===== config.mk =====
export PLATFORM = asap7
export DESIGN_NAME = sipo_frame_ctrl
export DESIGN_NICKNAME = d
export VERILOG_FILES = /design/src/rtl/sipo_frame_ctrl.sv
export SDC_FILE = /design/constraint.sdc
export NUM_CORES = 1
export LEC_CHECK = 0
export BUFFER_PORTS_ARGS = -buffer_cell BUFx4_ASAP7_75t_R
export CAP_MARGIN = 15
export CORE_AREA = 1 1 5.9 6.1
export CORNER = BC
export CTS_CLUSTER_SIZE = 10
export DETAILED_ROUTE_END_ITERATION = 10
export DIE_AREA = 0 0 6.9 7.1
export PLACE_DENSITY = 0.65
export SLEW_MARGIN = 20
export SYNTH_ARGS = -nofsm -noshare
export SYNTH_HDL_FRONTEND = slang
export SYNTH_SLANG_ARGS = --single-unit

===== constraint.sdc =====
# times in ps, capacitances in fF
create_clock -name clk -period 132 [get_ports clk]
set_input_delay 19.8 -clock clk [delete_from_list [all_inputs] [get_ports clk]]
set_output_delay 19.8 -clock clk [all_outputs]
set_load 1 [all_outputs]

===== src/rtl/sipo_frame_ctrl.sv =====
// -----------------------------------------------------------------------------
// sipo_frame_ctrl
// Sequencing controller for a serial-in/parallel-out frame receiver. A start
// bit (din=1 on an en tick while idle) opens a frame. WIDTH data bits are then
// shifted in MSB first, one per en tick. The finished word is moved into a
// holding register and offered on a valid/ready handshake. If a word completes
// while the previous one is still unconsumed, the new word is dropped and a
// sticky overrun flag is raised.
//
// Optional feature macro: SIPO_FRAME_PARITY_EN
//   When defined, one even-parity bit follows the data bits. Completion moves
//   to that parity tick, and parity_err = ^{word, parity bit} is registered
//   together with q_out. When undefined, parity_err is tied to 0.
//
// Ports:
//   clk        in   system clock, rising edge
//   rst        in   asynchronous active-low reset
//   din        in   serial data line, idles at 0
//   en         in   sample tick; din is only looked at when en=1
//   ready      in   consumer accepts the word when valid && ready
//   clr_ovr    in   synchronous clear of overrun (a same-edge set wins)
//   q_out      out  held parallel word [WIDTH-1:0]
//   valid      out  q_out holds an unconsumed word
//   busy       out  frame reception in progress
//   overrun    out  sticky: a completed word was dropped
//   parity_err out  parity status of the held word
// -----------------------------------------------------------------------------
module sipo_frame_ctrl #(
  parameter int WIDTH = 4,
  parameter int CNT_W = 4
) (
  input  logic             clk,
  input  logic             rst,
  input  logic             din,
  input  logic             en,
  input  logic             ready,
  input  logic             clr_ovr,
  output logic [WIDTH-1:0] q_out,
  output logic             valid,
  output logic             busy,
  output logic             overrun,
  output logic             parity_err
);

  typedef enum logic [1:0] {
    IDLE   = 2'd0,
    SHIFT  = 2'd1,
    PARITY = 2'd2
  } state_t;

  localparam logic [CNT_W-1:0] CNT_ZERO = CNT_W'(0);
  localparam logic [CNT_W-1:0] CNT_ONE  = CNT_W'(1);
  localparam logic [CNT_W-1:0] CNT_LAST = CNT_W'(WIDTH - 1);

  state_t           state_r, state_s;
  logic [WIDTH-1:0] sreg_r, sreg_s;
  logic [CNT_W-1:0] cnt_r, cnt_s;
  logic             done_s;   // a frame completes on this edge
  logic [WIDTH-1:0] word_s;   // word to load when done_s
  logic [WIDTH-1:0] q_r;
  logic             valid_r;
  logic             busy_r;
  logic             ovr_r;

`ifdef SIPO_FRAME_PARITY_EN
  logic             perr_s;
  logic             perr_r;

  // Even parity over data plus parity bit: 1 means the check failed.
  function automatic logic even_par(input logic [WIDTH-1:0] w, input logic b);
    return ^{w, b};
  endfunction
`endif

  // Next-state, shift and completion decode.
  always_comb begin
    state_s = state_r;
    sreg_s  = sreg_r;
    cnt_s   = cnt_r;
    done_s  = 1'b0;
    word_s  = sreg_r;
`ifdef SIPO_FRAME_PARITY_EN
    perr_s  = 1'b0;
`endif
    case (state_r)
      IDLE: begin
        if (en && din) begin
          state_s = SHIFT;
          cnt_s   = CNT_ZERO;
        end else begin
          state_s = IDLE;
        end
      end
      SHIFT: begin
        if (en) begin
          sreg_s = {sreg_r[WIDTH-2:0], din};
          if (cnt_r == CNT_LAST) begin
            cnt_s = CNT_ZERO;
`ifdef SIPO_FRAME_PARITY_EN
            state_s = PARITY;
`else
            // Last data bit: the word leaves on this same edge.
            state_s = IDLE;
            done_s  = 1'b1;
            word_s  = {sreg_r[WIDTH-2:0], din};
`endif
          end else begin
            cnt_s   = cnt_r + CNT_ONE;
            state_s = SHIFT;
          end
        end else begin
          state_s = SHIFT;
        end
      end
      PARITY: begin
`ifdef SIPO_FRAME_PARITY_EN
        if (en) begin
          state_s = IDLE;
          done_s  = 1'b1;
          word_s  = sreg_r;
          perr_s  = even_par(sreg_r, din);
        end else begin
          state_s = PARITY;
        end
`else
        state_s = IDLE;
`endif
      end
      default: begin
        state_s = IDLE;
      end
    endcase
  end

  // Receive-side state: FSM, shift register, bit counter, busy.
  always_ff @(posedge clk or negedge rst) begin
    if (!rst) begin
      state_r <= IDLE;
      sreg_r  <= {WIDTH{1'b0}};
      cnt_r   <= CNT_ZERO;
      busy_r  <= 1'b0;
    end else begin
      state_r <= state_s;
      sreg_r  <= sreg_s;
      cnt_r   <= cnt_s;
      busy_r  <= (state_s != IDLE);
    end
  end

  // Holding register, handshake and sticky overrun.
  always_ff @(posedge clk or negedge rst) begin
    if (!rst) begin
      q_r     <= {WIDTH{1'b0}};
      valid_r <= 1'b0;
      ovr_r   <= 1'b0;
`ifdef SIPO_FRAME_PARITY_EN
      perr_r  <= 1'b0;
`endif
    end else begin
      // A drop sets overrun even if clr_ovr is asserted on the same edge.
      if (done_s && valid_r && !ready) begin
        ovr_r <= 1'b1;
      end else if (clr_ovr) begin
        ovr_r <= 1'b0;
      end
      // Load when the slot is empty or is being drained on this edge.
      if (done_s && (!valid_r || ready)) begin
        q_r     <= word_s;
        valid_r <= 1'b1;
`ifdef SIPO_FRAME_PARITY_EN
        perr_r  <= perr_s;
`endif
      end else if (valid_r && ready) begin
        valid_r <= 1'b0;
      end
    end
  end

  assign q_out   = q_r;
  assign valid   = valid_r;
  assign busy    = busy_r;
  assign overrun = ovr_r;
`ifdef SIPO_FRAME_PARITY_EN
  assign parity_err = perr_r;
`else
  assign parity_err = 1'b0;
`endif

endmodule


# Word level (Yosys, flattened, before mapping)

Cells that the tools add are included.
W data, S select, Z words.

Add/sub/neg operators: 1
$mul: 0
Div/mod/pow operators: 0
$lt $le $gt $ge: 0
Equal/unequal tests: 4
Shift-type cells: 0
Mux-type cells: 18
Bitwise logic cells: 0
Reduce and logical (&&, ||, !) cells: 15

Operators by type and width:

| kind                  | count |
|---|---|
| $mux W4               | 6 |
| $mux W1               | 9 |
| $pmux W4 S2           | 1 |
| $reduce_bool A2 Y1    | 4 |
| $logic_and A1 B1 Y1   | 5 |
| $add A4 B1 Y4 const B | 1 |
| $eq A4 B2 Y1 const B  | 1 |
| $ne A2 B2 Y1 const B  | 2 |
| $pmux W2 S2           | 1 |
| $reduce_and A3 Y1     | 1 |
| $eq A2 B1 Y1 const B  | 1 |
| $logic_not A1 Y1      | 2 |
| $logic_not A2 Y1      | 1 |
| $mux W2               | 1 |
| $reduce_and A2 Y1     | 1 |
| $logic_or A1 B1 Y1    | 1 |

Register bits after elaboration: 17
Latch bits: 0
Memory bits (writable): 0
Memory bits (read-only): 0
Input port bits: 6
Word-level logic and storage cells: 45
Memories kept: 0

# Logic depth before layout (Yosys ltp)

Depth after elaboration: 7
Depth in mapped cells: 5
Mapped depth without buffers: 4

# Worst setup path after synthesis

No wires, ideal clock.

Kind: reg-to-reg
Start point: register cnt_r[1]
End point: register q_r[0] (netlist: q_out[0])
Library setup time: 14.6 ps
Arrival: 134.7 ps
Slack: -17.3 ps
Cell stages (with the launch flop): 5
Path buffers: 0
Cells stage by stage: DFFASRHQNx1 NOR2x2 AND5x2 AND3x1 AO21x2

Word-level cells in the longest chain between the ends: 5
Elaborated cells on any way between the ends: 8

RTL lines:

| element                | line | RTL |
|---|---|---|
| from (decl)            | 57   | `logic [CNT_W-1:0] cnt_r, cnt_s;` |
| from (signal assigned) | 145  | `cnt_r <= cnt_s;` |
| $eq A4 B2 Y1 *         | 97   | `if (cnt_r == CNT_LAST) begin` |
| $mux W1                | 97   |  |
| $mux W1                | 95   | `if (en) begin` |
| $mux W1                | 85   | `case (state_r)` |
| $logic_and A1 B1 Y1    | 167  | `if (done_s && (!valid_r \|\| ready)) begin` |
| to (signal assigned)   | 153  | `q_r <= {WIDTH{1'b0}};` |
| to (signal assigned)   | 168  | `q_r <= word_s;` |
| to (decl)              | 60   | `logic [WIDTH-1:0] q_r;` |

Every way passes the cells marked *; elsewhere a longest branch is shown, timed or not.
A chain may end at the register's enable or synchronous reset.

==> run summary <==
Worst Hold Path Cells -> 3
Global Route M4 Usage -> 2.34%
layout cell share with drive strength beyond 1 -> 40.4%
Reg-to-Reg End -> q_out[0]
simple-gate share of the synthesized area -> 18.2%
area of the core -> 23.6 sq um
worst hold endpoint -> overrun
Adder-Cell Fraction of Synth Area -> 0%
via count -> 726
setup-violating endpoint count in the final report -> 7
Die X -> 6.90 um
Synth area leaders -> DFFASRHQNx1 52%, AO21x1 6.0%, INVx1 5.1%
CP Max Fanout -> 6
final WL -> 184 um
TNS Setup -> -38.2 ps
FF-to-FF path depth -> 4
H-tree Lvls -> 1
clk sink count -> 14
vias in the first global route -> 748
busiest grt layer -> M3
flop2flop setup slack -> -8 ps
share of Yosys cell area claimed by the top area cell type -> 51.9%
clock slew at reported path FFs -> 19 ps
status -> finished with violations
Final ANT Viol Nets -> 0
Hold WC Path Type -> input pin to flip-flop
IO Pins -> 14
Ys Warns -> 1
root buf cell -> BUFx2
Fin. Hold Viols -> 0
Nets -> 116
max_cap viols -> 0
Skew-Pair Late Insertion Delay -> 31 ps
failing checks -> negative setup slack
HPWL Detailed -> 142 um
clk buf depth -> 2
sequential area share after synthesis -> 51.9%
global route total overflow -> 0
largest family of logic cells by synthesized area -> compound AO/OA/AOI/OAI gates
Syn Area/Cell -> 0.148 sq um
Synth Instances -> 69
static leakage -> 7.51 nW
XOR/XNOR Fraction of Synth Area -> 0%
Rows -> 18
overall power -> 0.675 mW
Final Max Slew Viols -> 0
largest net degree at the start of global routing -> 11
Max-slew headroom -> 89.9%
WS Path Type -> flip-flop to flip-flop
Worst Tran Pin Value -> 32.2 ps
Routed wire per std cell -> 1.27 um
RR Startpoint -> busy
Syn Std Cell Area -> 10.2 sq um
Tcrit/Tclk final -> 106%
Num CTS Buffers -> 3
final worst slack -> -7.56 ps
Setup Skew -> 1.51 ps
hold path startpoint -> clr_ovr
CTS tree -> built
Ant. Diodes -> 0
Post-Place Cells -> 134
Die Span Y -> 7.10 um
Final min period -> 140 ps
Seq cells post-synth -> 14
cell taking the most area after synthesis -> DFFASRHQNx1
pwr dens -> 46,500 nW/um^2
GPL Wtd Cong -> 0.494
routed vias/inst -> 5.01
die footprint -> 49.0 sq um
1st-iter DRT viols -> 2
GRT M3 Usage -> 10.9%
drt pass-1 iters -> 2
Initial Utilization -> 43.3%
unrepaired setup endpoints after global routing -> true
Port Buffers -> 12
Crit. End Element -> flip-flop
all-layer global routing usage -> 5.20%
most frequent cells in the layout -> 14 x DFFASRHQNx1, 14 x TIEHIx1, 11 x INVx1, 11 x BUFx4, 9 x BUFx3
Cell Count, Final, Fillers Out -> 145
post-synthesis cell type count -> 23
CP required -> 151 ps
# DRC -> 0
Layout area overhead -> 41.9%
Critical Path Source Type -> flip-flop
VDD IR max -> 14,900 uV
CP arrival -> 158 ps
first-pass GRT wire length -> 327 um
Max Fclk -> 7.17 GHz
M2 GRT Util -> 10.5%
compound-cell area share of the yosys netlist -> 20.5%
[flip-flops by register name, indices dropped and copies added (netlist names)]
register and flops:
sreg_r 3, busy 1, q_out 4, valid 1
cnt_r 4, overrun 1
[what timing repair did]
| item | CTS | global route |
|---|---|---|
| resized for setup | 5 | 0 |
| hold buffers | 4 | 0 |
| endpoints found under the setup margin | 12 | 11 |
| pin swaps | 4 | 3 |
| hold endpoints to repair | 15 | 0 |
| setup buffers | 3 | 0 |
[metrics by stage]
| step | hold slack (ps) | utilization [%] | area, sq um | worst slack [ps] |
|---|---|---|---|---|
| finish | 6.32 | 61.5 | 14.5 | -7.56 |
| global route | 5.27 | 61.5 | 14.5 | -10.9 |
| CTS | 5.90 | 61.5 | 14.5 | -7.29 |
| detailed placement | 29.4 | 56.7 | 13.4 | -9.61 |
| global placement | 29.7 | 56.7 | 13.4 | -8.36 |
| floorplan | 2.90 | - | 10.8 | -16.7 |
[worst max-delay path, cell delays in order (launching register included)]
cell and delay, ps:
DFFASRHQNx1 47, INVx2 11, AND5x2 36, AND3x1 20, AO21x2 12
[how the worst max path moves through the flow]
stage	start	to	slack (ps)	cells past startpoint
2_1_floorplan	busy	q_out[0]	-17	4
3_3_place_gp	cnt_r[0]	q_out[0]	-8	4
3_5_place_dp	cnt_r[0]	q_out[0]	-10	4
4_1_cts	busy	q_out[0]	-7	4
5_1_grt	busy	q_out[0]	-11	4
6_report	busy	q_out[0]	-8	4
[cell usage after synthesis, drive strengths merged]
library cell	instances
DFFASRHQN	14
INV	13
AO21	8
OA21	5
NAND2	4
AND3	3
AOI21	3
BUF	3
NOR2	3
AND2	2
OAI21	2
OAI22	2
OR5	2
AND5	1
OR2	1
OR3	1
TIEHI	1
TIELO	1
[logic make-up after synthesis]
| group | count (synthesis) |
|---|---|
| AO/OA/AOI/OAI | 20 |
| flip-flops | 14 |
| AND/OR/NAND/NOR | 17 |
| buffers and inverters | 16 |
| other | 2 |
[metal layers]
layer,wire length [um],part of all wire [%],vias up
M7,0,0,-
M6,0,0,0
M5,6,3.3,0
M4,12,6.5,12
M3,97,53,27
M2,68,37,399
M1,-,-,288
[cell type report]
type	instances	area (sq um)
Clock buffer	4	0.394
Fill cell	129	9.10
Inverter	13	0.598
Multi-Input combinational cell	37	4.02
Sequential cell	14	5.31
Tap cell	36	1.05
Tie cell	15	0.656
Timing Repair Buffer	26	2.49
[power by group]
part | leakage, nW | internal (mW) | switching (mW)
Combinational | 5.58 | 0.175 | 0.128
Clock | 0.283 | 0.0646 | 0.0523
Sequential | 1.65 | 0.214 | 0.0409
(Power assumes the default switching activity.)
